**config.mk**
```make
export PLATFORM = ihp-sg13g2
export DESIGN_NAME = branch_predictor
export DESIGN_NICKNAME = d
export VERILOG_FILES = /design/src/rtl/bp_pkg.sv /design/src/rtl/bp_sat_counter.sv /design/src/rtl/branch_predictor.sv
export SDC_FILE = /design/constraint.sdc
export NUM_CORES = 1
export LEC_CHECK = 0
export BUFFER_PORTS_ARGS = -buffer_cell sg13g2_buf_2
export CAP_MARGIN = 10
export CELL_PAD_IN_SITES_DETAIL_PLACEMENT = 1
export CELL_PAD_IN_SITES_GLOBAL_PLACEMENT = 2
export CORE_MARGIN = 20
export CORE_UTILIZATION = 30
export DETAILED_ROUTE_END_ITERATION = 10
export PLACE_DENSITY_LB_ADDON = 0.1
export SYNTH_ARGS = -nofsm -noshare
export SYNTH_HDL_FRONTEND = slang
export SYNTH_SLANG_ARGS = --single-unit
```
**constraint.sdc**
```tcl
create_clock -name clk -period 1.5 [get_ports clk]
set_input_delay 0.15 -clock clk [delete_from_list [all_inputs] [get_ports clk]]
set_output_delay 0.15 -clock clk [all_outputs]
set_load 0.02 [all_outputs]
```
**src/rtl/bp_pkg.sv**
```systemverilog
// Shared definitions for the branch-direction predictor.
// Latency: n/a (types, constants and a pure helper function only).
// Backpressure: n/a.
package bp_pkg;

    // 2-bit saturating counter states. The prediction is bit [1].
    localparam logic [1:0] SNT = 2'b00;
    localparam logic [1:0] WNT = 2'b01;
    localparam logic [1:0] WT  = 2'b10;
    localparam logic [1:0] ST  = 2'b11;

    // Default number of PC index bits (table holds 2^IDX_W counters).
    localparam int BP_IDX_W_DEF = 6;

    // Table index of a PC: word address with the byte-offset bits dropped,
    // masked to idx_w bits. No tag is kept, so different PCs can alias.
    function automatic logic [31:0] bp_index(input logic [31:0] pc, input int idx_w);
        logic [31:0] mask;
        mask = (32'd1 << idx_w) - 32'd1;
        return (pc >> 2) & mask;
    endfunction

endpackage

```
**src/rtl/bp_sat_counter.sv**
```systemverilog
// Next-state function of one 2-bit saturating direction counter.
// Latency: purely combinational, zero cycles.
// Backpressure: none; when en is low the state passes through unchanged.
module bp_sat_counter
    import bp_pkg::*;
(
    input  logic [1:0] state,
    input  logic       taken,
    input  logic       en,
    output logic [1:0] next_state
);

    // Step toward ST on taken, toward SNT on not-taken, clamping at the ends.
    always_comb begin
        next_state = state;
        if (en) begin
            if (taken) begin
                if (state != ST) begin
                    next_state = state + 2'd1;
                end
            end else begin
                if (state != SNT) begin
                    next_state = state - 2'd1;
                end
            end
        end
    end

endmodule

```
**src/rtl/branch_predictor.sv**
```systemverilog
// Bimodal branch-direction predictor (2-bit counters, untagged); optional stats via BP_STATS_EN.
// Latency: prediction combinational from f_pc; training written on the qualifying clock edge.
// Backpressure: never stalls the pipeline; d_stall holds off the update for every stalled cycle.
module branch_predictor
    import bp_pkg::*;
#(
    parameter int IDX_W = BP_IDX_W_DEF,
    parameter int CNT_W = 32
) (
    input  logic             clk,
    input  logic             reset_n,
    input  logic [31:0]      f_pc,
    output logic             f_pred_taken,
    input  logic             d_valid,
    input  logic             d_stall,
    input  logic [31:0]      d_pc,
    input  logic             d_taken,
    input  logic             d_pred,
    output logic             mispredict,
    output logic [CNT_W-1:0] stat_branches,
    output logic [CNT_W-1:0] stat_mispred
);

    localparam int ENTRIES = 1 << IDX_W;

    logic [IDX_W-1:0] f_idx;
    logic [IDX_W-1:0] d_idx;
    logic [1:0]       tbl [ENTRIES];
    logic             upd;
    logic [1:0]       cur_state;
    logic [1:0]       nxt_state;

    assign f_idx = IDX_W'(bp_index(f_pc, IDX_W));
    assign d_idx = IDX_W'(bp_index(d_pc, IDX_W));

    // Read port: no bypass, so a same-cycle update to this index is not seen yet.
    assign f_pred_taken = tbl[f_idx][1];

    // A branch trains exactly once: on the cycle it is valid and not stalled.
    assign upd        = d_valid & ~d_stall;
    assign mispredict = upd & (d_taken ^ d_pred);

    assign cur_state = tbl[d_idx];

    bp_sat_counter u_sat_counter (
        .state      (cur_state),
        .taken      (d_taken),
        .en         (upd),
        .next_state (nxt_state)
    );

    // Counter table as flops so every entry can reset asynchronously to WNT.
    always_ff @(posedge clk or negedge reset_n) begin
        if (!reset_n) begin
            for (int i = 0; i < ENTRIES; i++) begin
                tbl[i] <= WNT;
            end
        end else if (upd) begin
            tbl[d_idx] <= nxt_state;
        end
    end

`ifdef BP_STATS_EN
    logic [CNT_W-1:0] br_cnt;
    logic [CNT_W-1:0] mis_cnt;

    // Retired-branch and misprediction counts, each saturating at all-ones.
    always_ff @(posedge clk or negedge reset_n) begin
        if (!reset_n) begin
            br_cnt  <= '0;
            mis_cnt <= '0;
        end else begin
            if (upd && (br_cnt != '1)) begin
                br_cnt <= br_cnt + 1'b1;
            end
            if (mispredict && (mis_cnt != '1)) begin
                mis_cnt <= mis_cnt + 1'b1;
            end
        end
    end

    assign stat_branches = br_cnt;
    assign stat_mispred  = mis_cnt;
`else
    assign stat_branches = '0;
    assign stat_mispred  = '0;
`endif

endmodule

```
==> results by group, run 1 <==
Run status
  • Outcome: complete, but fails checks
  • Failing checks: fanout limit, setup timing

Min path
  • Hold Path Class: input pin to asynchronous set/reset pin

STA
  • Slew margin rel.: between 80% and 90%
  • Worst Tran Pin Value: between 0.4 and 0.5 ns
  • Top achievable clock speed: approximately 580 MHz
  • Worst Clk Skew: 0.00926 ns
  • Final worst path period need: roughly 1.7 ns
  • Max Slew Vio Count: 0
  • Unrepaired setup endpoints after global routing: yes
  • Max-fanout violation count: 1
  • Hold Vio Cnt, Final: 0
  • Setup tns final: -21.17 ns
  • Crit share post-route: 115%
  • Worst setup margin: -0.218 ns
  • WHS: approximately 0.059 ns
  • Final setup vio count: about 130

Floorplan
  • Core box area: ~50,000 um2
  • IO Pins: 136
  • Die Height: 262 um
  • Die area: about 69,000 um2
  • Starting density of the core: a little under a third
  • N_taps: 0
  • # rows: 58
  • Die Width: approximately 260 um

Yosys
  • Cells after synthesis: about 970
  • Syn avg cell area: 15.3 um2
  • Synth cell count leaders: 128 x dfrbpq_1, 125 x a21oi_1, 115 x a22oi_1, 112 x inv_1, 105 x nor2_1
  • Top-count cell post-synth: dfrbpq_1
  • Area leader, netlist: dfrbpq_1
  • Largest family of logic cells by synthesized area: compound AO/OA/AOI/OAI gates
  • Post-synthesis mux area share: 10.9%
  • Synth unique cells: 33
  • Simple-gate portion of the synthesized area: between 10% and 20%
  • Post-synthesis sequential area ratio: between 40% and 50%
  • Share of the synthesized area in the top cell type: roughly 42%
  • Yosys warns: 1
  • XOR/XNOR Fraction of Synth Area: 0.0979%
  • Yosys reg bits: ~130
  • Synth Flop Type: dfrbpq_1
  • Compound-Gate Fraction of Synth Area: between 10% and 20%
  • Top cells by area, synth: dfrbpq_1 42%, a22oi_1 8.4%, mux4_1 8.0%
  • Mapped cell area: about 15,000 um2

Clock tree
  • CTS tree: done
  • Hold_buf cts: 0
  • Worst skew pair latency: roughly 0.37 ns
  • Clock sink count: ~130
  • TritonCTS Buffers: 49
  • H-Tree Depth: 5
  • Clock Tree Root: buf_8
  • Clock tree buffer depth: 3
  • Worst-path clk slew: about 0.030 ns

Finish
  • Biggest registers after layout: tbl x128
  • Diode count: 0
  • Largest register by flop count: tbl
  • Area grow syn2layout: 36.1%
  • Core Util, Final: approximately 42%
  • Filler cell count: around 3,400
  • Nets: 1,442
  • Share of layout cells above drive strength 1: a little under a fifth
  • Largest register FFs: 128

Route
  • Drc violations: 0
  • DR WL/cell: between 30 and 40 um
  • Final ANT Viol Nets: 0
  • DR pass1 iterations: 4
  • Total Routed Length: roughly 50 mm
  • 1st-iter DRT viols: ~330
  • DR vias: 8,112
  • Vias per cell: around 5.9

Critical path
  • FF-to-FF End: tbl[79]
  • Worst setup path endpoint: tbl[79]
  • Startpoint Class: flip-flop
  • Worst R2R Path Depth: 13
  • Crit Path Class: flip-flop to flip-flop
  • Worst Path Required: 1.75 ns
  • Arrival time worst endpoint: slightly below 2 ns
  • Worst R2R Start: tbl[7]
  • Setup crit start: tbl[7]
  • Worst-path fanout max: 5
  • Crit. End Element: flip-flop
  • Worst R2R Setup Slack: -0.22 ns

Global routing
  • Global-route wire length before repair: roughly 70 mm
  • Largest net degree at the start of global routing: 17
  • GRT Total Usage: 9.50%
  • GR Overflow Total: 0
  • Antenna violations before repair: 0
  • Vias in the first global route: about 9,000

Placement
  • PortBufs: 19
  • HPWL Detailed: approximately 39 mm
  • Placer Congestion: between 0.4 and 0.5

Power
  • Max VDD drop: between 15 and 20 mV
  • Pwr dens: ~580 nW/um2
  • Leakage: approximately 1800 nW

Job
  • MaxCap Viol Count: 0
==> worst min-delay path by stage <==
stage | endpoint | start
3_3_place_gp | tbl[86] | tbl[86]
4_1_cts | tbl[96] | reset_n
6_report | tbl[96] | reset_n
5_1_grt | tbl[96] | reset_n
2_1_floorplan | tbl[0] | reset_n
3_5_place_dp | tbl[86] | tbl[86]
==> per-stage QoR <==
stage          instance area (um2)  worst slack, ns  std cells  total power [W]
3_5_place_dp                 17600           -0.687       1308          0.00692
4_1_cts                      19900           -0.177       1367           0.0117
5_1_grt                      20200           -0.317       1370           0.0122
2_1_floorplan                15300          -0.0871       1030          0.00615
6_report                     20200           -0.218       1370           0.0118
3_3_place_gp                 17600           -0.633       1308          0.00690
==> report_power, final <==
| group | internal [W] | switching, W |
|---|---|---|
| Combinational | 0.00105 | 0.00107 |
| Sequential | 0.00497 | 0.000142 |
| Clock | 0.00316 | 0.00138 |
==> worst max-delay path, stage by stage, from the launching register on <==
cell and delay [ns]:
dfrbpq_2 0.18, mux2_1 0.13, a22oi_1 0.10, o21ai_1 0.09
o21ai_1 0.16, buf_2 0.12, and4_1 0.16, buf_2 0.09
nand2_2 0.05, o21ai_1 0.11, buf_2 0.14, buf_8 0.11
buf_2 0.09, a21oi_1 0.06
==> what timing repair did <==
item	CTS	global route
pin swaps	40	19
setup buffers	12	7
gates resized for setup	87	31
gates cloned	0	0
setup endpoints to repair	129	129
==> metal layers <==
metal	global-route usage (%)	wire [um]
Metal2	22.3	25900
Metal3	16.1	23100
Metal4	0.170	636
Metal5	0	0
==> layout by cell type, fill, tap and decap left out, types with 23 or more instances in the layout <==
master,count
dfrbpq_1,124
buf_4,23
tielo,64
buf_16,34
buf_8,72
mux4_1,31
mux2_1,24
buf_1,279
nand2_1,79
a22oi_1,115
a21oi_2,29
nor2_1,105
a21oi_1,97
buf_2,80
inv_1,111
==> area by class of cell <==
type	count	area [um2]	area share (%)
clock buffer	49	1500	7.45
inverter	115	644	3.19
multi-input combinational	575	6480	32.1
sequential	128	6280	31.1
tie	64	464	2.30
timing repair buffer	439	4820	23.9
==> cells by family after synthesis <==
group           Yosys count
compound gates          263
buf+inv                 263
simple gates            256
flops                   128
mux                      55
xor+xnor                  1
other cells               1
(Power assumes the default switching activity.)
==> run 2: changes to the inputs <==
--- a/config.mk
+++ b/config.mk
@@ -7,8 +7,8 @@
 export LEC_CHECK = 0
 export BUFFER_PORTS_ARGS = -buffer_cell sg13g2_buf_2
 export CAP_MARGIN = 10
-export CELL_PAD_IN_SITES_DETAIL_PLACEMENT = 1
-export CELL_PAD_IN_SITES_GLOBAL_PLACEMENT = 2
+export CELL_PAD_IN_SITES_DETAIL_PLACEMENT = 0
+export CELL_PAD_IN_SITES_GLOBAL_PLACEMENT = 1
 export CORE_MARGIN = 20
 export CORE_UTILIZATION = 30
 export DETAILED_ROUTE_END_ITERATION = 10
==> constraint.sdc (replaced) <==
create_clock -name clk -period 1.5 [get_ports clk]
set_input_delay 0.3 -clock clk [delete_from_list [all_inputs] [get_ports clk]]
set_output_delay 0.3 -clock clk [all_outputs]
set_load 0.02 [all_outputs]
==> results by group, run 2 (synthesized netlist as in run 1, its figures left out) <==
Finish
  • Area grow syn2layout: 40.5%
  • Diode count: 0
  • Most frequent cells in the layout: 273 x buf_1, 121 x dfrbpq_1, 115 x a22oi_1
  • Nets: between 1,000 and 1,500
  • Largest register by flop count: tbl
  • Filler cell count: between 3,000 and 4,000
  • Largest register FFs: between 100 and 150
  • Biggest registers after layout: tbl x128
  • Most common cell after layout, fill and taps aside: buf_1
  • Share of layout cells above drive strength 1: a little over a fifth
  • Cell area after layout: about 21,000 um2

Critical path
  • CP Cell Sequence: buf_1 -> mux4_1 -> mux4_1 -> mux4_1 -> buf_8
  • Worst-path fanout max: 2
  • Most frequent CP cell: mux4_1
  • WP buf/inv: 2
  • Arrival time worst endpoint: approximately 1.4 ns
  • Crit. End Element: output pin
  • Worst path max stage delay: between 0.2 and 0.3 ns
  • Startpoint Class: flip-flop
  • Crit Path Class: flip-flop to output pin
  • Worst Path Required: around 1.2 ns
  • CP max-delay cell: mux4_1
  • Delay-heaviest family, CP: multiplexers

Power
  • Power share of the combinational group: a little under a fifth
  • Sw Share: between 20% and 30%
  • Internal power: just over 0.009 W
  • Reg power frac: between 40% and 50%
  • Net Switching: about 0.0026 W
  • Clk pwr share: 38.1%
  • Max VDD drop: approximately 10 mV
  • Pwr dens: 568 nW/um2
  • Leakage: around 1900 nW

STA
  • Top achievable clock speed: around 600 MHz
  • Worst Tran Pin Value: around 0.38 ns
  • Max Slew Vio Count: 0
  • Unrepaired setup endpoints after global routing: yes
  • Slew margin rel.: 84.8%
  • WHS: about 0.30 ns
  • Crit share post-route: 113%
  • Worst setup margin: -0.201 ns
  • Final setup vio count: 129
  • Worst Clk Skew: roughly 0.017 ns
  • Max-fanout violation count: 1
  • Hold Vio Cnt, Final: 0
  • Final worst path period need: 1.70 ns

Min path
  • Hold Path Class: flip-flop to flip-flop

Route
  • Total Routed Length: approximately 48 mm
  • 1st-iter DRT viols: approximately 460
  • Final ANT Viol Nets: 0
  • DR vias: about 8,200
  • DR pass1 iterations: 5
  • Drc violations: 0
  • DR WL/cell: between 30 and 40 um
  • Vias per cell: just under 6

Run status
  • Failing checks: fanout limit, setup timing
  • Outcome: complete, but fails checks

Clock tree
  • CTS tree: done
  • Clock Tree Root: buf_8
  • Clock tree buffer depth: 3
  • H-Tree Depth: 5
  • Worst-path clk slew: 0.02 ns
  • Worst skew pair latency: around 0.38 ns
  • Hold_buf cts: 0
  • TritonCTS Buffers: a little under 50
  • Clock sink count: 128

Global routing
  • Global-route wire length before repair: a little under 70 mm
  • GRT Total Usage: a little under a tenth
  • Largest net degree at the start of global routing: 17
  • GR Overflow Total: 0
  • Antenna violations before repair: 0
  • Vias in the first global route: 8,618

Placement
  • Area after DPL: 17,800 um2
  • Placer Congestion: about 0.49
  • PortBufs: 19
  • HPWL Detailed: 37.6 mm

Floorplan
  • # rows: 58
  • Die area: a little under 70,000 um2
  • N_taps: 0
  • Starting density of the core: a little under a third
  • Core box area: between 40,000 and 50,000 um2
  • Die Width: approximately 260 um
  • Die Height: about 260 um
  • IO Pins: between 100 and 150

Job
  • MaxCap Viol Count: 0
[run 2: cell types whose count changed in the layout (fill, tap and decap cells not counted), moves of 4 or more]
cell and delta:
a21oi_1 -4, a21oi_2 +4, buf_1 -6, buf_16 +8
buf_2 +4, buf_4 +4, buf_8 +8
[run 2: final timing paths]
path / startpoint / to / slack, ns / cells after the start
worst min register to register: tbl[108] / tbl[108] / 0.30 / 2
worst max-delay path: tbl[119] / f_pred_taken / -0.20 / 5
max in group asynchronous: reset_n / tbl[44] / 0.86 / 3
worst min-delay path: tbl[108] / tbl[108] / 0.30 / 2
worst max register to register: tbl[29] / tbl[86] / -0.14 / 11
min in group asynchronous: reset_n / tbl[118] / 0.32 / 2
[run 2: cell type report]
type,count,area (um2),share of cell area (%)
Tie cell,64,464,2.23
Multi-Input combinational cell,575,6520,31.3
Sequential cell,128,6280,30.1
Timing Repair Buffer,457,5420,26.0
Clock buffer,49,1500,7.22
Inverter,115,650,3.12
[run 2: power groups by stage]
stage | registers, W | logic, W | clock network [W]
floorplan | 0.00511 | 0.00104 | 0
global placement | 0.00514 | 0.00180 | 0
detailed placement | 0.00514 | 0.00180 | 0
CTS | 0.00511 | 0.00213 | 0.00455
global route | 0.00514 | 0.00240 | 0.00474
finish | 0.00511 | 0.00222 | 0.00451
[run 2: stage by stage]
step                total power, W  util, %  setup WS, ns  instances  TNS (ns)
floorplan                  0.00615        -        -0.235       1030    -27.72
global placement           0.00694     36.7        -0.691       1309    -81.87
detailed placement         0.00694     36.7        -0.736       1309    -82.54
CTS                         0.0118     42.3        -0.233       1383    -16.45
global route                0.0123     42.9        -0.288       1388    -29.24
finish                      0.0118     42.9        -0.201       1388    -18.95
[run 2: per-layer routing]
| layer | vias up | track usage [%] | wire (um) |
|---|---|---|---|
| Metal5 | - | 0 | 33 |
| Metal2 | 3848 | 22.1 | 24400 |
| Metal1 | 4184 | - | - |
| Metal3 | 179 | 15.2 | 21700 |
| Metal4 | 2 | 0.0818 | 1480 |
[run 2: repair_timing]
item / 4_1_cts / 5_1_grt
endpoints found under the setup margin: 129 / 129
pin swaps: 52 / 23
setup buffers: 25 / 6
gates resized for setup: 129 / 29
endpoints found under the hold margin: 0 / 0
[run 2: worst min-delay path, cell delays in order, from the launching register on]
cell	delay, ns
dfrbpq_1	0.17
inv_1	0.03
a22oi_1	0.06
==> run 3: changes to the inputs <==
--- a/config.mk
+++ b/config.mk
@@ -13,6 +13,7 @@
 export CORE_UTILIZATION = 30
 export DETAILED_ROUTE_END_ITERATION = 10
 export PLACE_DENSITY_LB_ADDON = 0.1
+export SETUP_SLACK_MARGIN = 0.3
 export SYNTH_ARGS = -nofsm -noshare
 export SYNTH_HDL_FRONTEND = slang
 export SYNTH_SLANG_ARGS = --single-unit
==> results by group, run 3 (synthesized netlist as in run 1, its figures left out) <==
Critical path
  • Arrival time worst endpoint: roughly 1.4 ns
  • Worst R2R Start: tbl[29]
  • Startpoint Class: flip-flop
  • Worst Path Required: approximately 1.2 ns
  • Crit Path Class: flip-flop to output pin
  • Worst R2R Path Depth: 11
  • Most frequent CP cell: mux4_1
  • Crit. End Element: output pin
  • Worst path max stage delay: around 0.26 ns
  • Worst R2R Setup Slack: -0.16 ns
  • Worst-path fanout max: 2
  • WP buf/inv: 2
  • Critical Path Stages: 5
  • CP max-delay cell: mux4_1
  • CP Cell Sequence: buf_1 -> mux4_1 -> mux4_1 -> mux4_1 -> buf_8
  • FF-to-FF End: tbl[86]
  • Delay-heaviest family, CP: multiplexers

Route
  • Total Routed Length: 47.7 mm
  • DR vias: 8,235
  • Final ANT Viol Nets: 0
  • DR pass1 iterations: 4
  • 1st-iter DRT viols: about 440
  • DR WL/cell: around 34 um
  • Drc violations: 0
  • Metal2 WL: 24.7 mm
  • Vias per cell: roughly 6
  • Metal3 routed WL: around 22 mm
  • Metal4 wire len: ~1.2 mm
  • Highest metal used: Metal4

STA
  • Crit share post-route: 113%
  • Unrepaired setup endpoints after global routing: yes
  • Max Slew Vio Count: 0
  • Top achievable clock speed: ~590 MHz
  • Setup tns final: -18.48 ns
  • Worst Tran Pin Value: 0.422 ns
  • Worst setup margin: -0.200 ns
  • Worst Clk Skew: 0.0165 ns
  • Final setup vio count: around 130
  • Slew margin rel.: around 83%
  • Max-fanout violation count: 1
  • Final worst path period need: approximately 1.7 ns
  • Hold Vio Cnt, Final: 0

Floorplan
  • # rows: 58
  • N_taps: 0
  • Die Height: 262 um
  • Die area: ~70,000 um2
  • IO Pins: 136
  • Die Width: around 260 um
  • Starting density of the core: between 30% and 40%
  • Core box area: between 40,000 and 50,000 um2

Clock tree
  • H-Tree Depth: 5
  • Worst skew pair latency: around 0.38 ns
  • Clock tree buffer depth: 3
  • Worst-path clk slew: roughly 0.02 ns
  • TritonCTS Buffers: 49
  • Clock sink count: 128
  • Clock Tree Root: buf_8
  • CTS tree: done

Finish
  • Largest register by flop count: tbl
  • Filler cell count: 3,067
  • Nets: approximately 1,500
  • Register area: 6280 um2
  • Most common cell after layout, fill and taps aside: buf_1
  • Count of non-filler cells in the finished layout: roughly 1,400
  • Share of layout cells above drive strength 1: approximately a fifth
  • Diode count: 0
  • Biggest registers after layout: tbl x128
  • Largest register FFs: 128
  • Most frequent cells in the layout: 274 x buf_1, 121 x dfrbpq_1, 115 x a22oi_1
  • Multi-input gate area: ~6500 um2
  • Area grow syn2layout: 40.7%
  • Cell area after layout: 20,900 um2

Global routing
  • Antenna violations before repair: 0
  • GR Overflow Total: 0
  • Vias in the first global route: 8,637
  • GRT Total Usage: under 10%
  • Global-route wire length before repair: slightly below 70 mm
  • Largest net degree at the start of global routing: 17

Power
  • Pwr dens: approximately 570 nW/um2
  • Leakage: roughly 1900 nW
  • Max VDD drop: around 10 mV

Placement
  • HPWL Detailed: 37.6 mm
  • Placed Cells: between 1,000 and 1,500
  • Area after DPL: roughly 18,000 um2
  • Placer Congestion: 0.493
  • PortBufs: 19

Run status
  • Outcome: complete, but fails checks
  • Failing checks: fanout limit, setup timing

Job
  • MaxCap Viol Count: 0

Min path
  • Hold_sp: tbl[108]
  • Worst hold endpoint: tbl[108]
  • Hold Path Class: flip-flop to flip-flop
  • Worst Hold Depth: 2
run 3: report_power, final:
part           switching (W)  internal (W)
clock network        0.00136       0.00316
logic                0.00107       0.00115
registers           0.000142       0.00497
total                0.00257       0.00928
run 3: final cells by class:
| cell class | instances | area share, % |
|---|---|---|
| inverters | 115 | 3.11 |
| repair buffers | 460 | 26.1 |
| clock buffers | 49 | 7.21 |
| multi-input cells | 575 | 31.2 |
| tie cells | 64 | 2.23 |
| flip-flops and latches | 128 | 30.1 |
run 3: through the flow:
step / util [%] / hold slack (ns) / worst slack (ns) / total power [W]
3_5_place_dp: 36.7 / 0.289 / -0.736 / 0.00694
5_1_grt: 42.9 / 0.296 / -0.288 / 0.0123
6_report: 42.9 / 0.296 / -0.200 / 0.0119
2_1_floorplan: - / 0.269 / -0.235 / 0.00615
3_3_place_gp: 36.7 / 0.288 / -0.691 / 0.00694
4_1_cts: 42.4 / 0.284 / -0.233 / 0.0118
run 3: what timing repair did:
item                                    CTS  global route
setup buffers                            28             5
hold buffers                              0             0
endpoints found under the setup margin  130           130
gates resized for setup                 132            24
pin swaps                                52            20
cloned                                    0             0
run 3: worst max-delay path by stage:
stage,from,endpoint
2_1_floorplan,d_pc[2],tbl[109]
3_3_place_gp,d_pc[2],tbl[114]
3_5_place_dp,d_pc[3],tbl[126]
4_1_cts,tbl[67],f_pred_taken
5_1_grt,tbl[67],f_pred_taken
6_report,tbl[119],f_pred_taken
run 3: per-layer routing:
metal	vias to the layer above	GRT usage [%]
Metal5	-	0
Metal4	0	0.138
Metal3	151	15.3
Metal2	3887	22.1
Metal1	4197	-
run 3: worst min-delay path, stage by stage (launching register included):
cell and delay [ns]:
dfrbpq_1 0.17, inv_1 0.03, a22oi_1 0.06
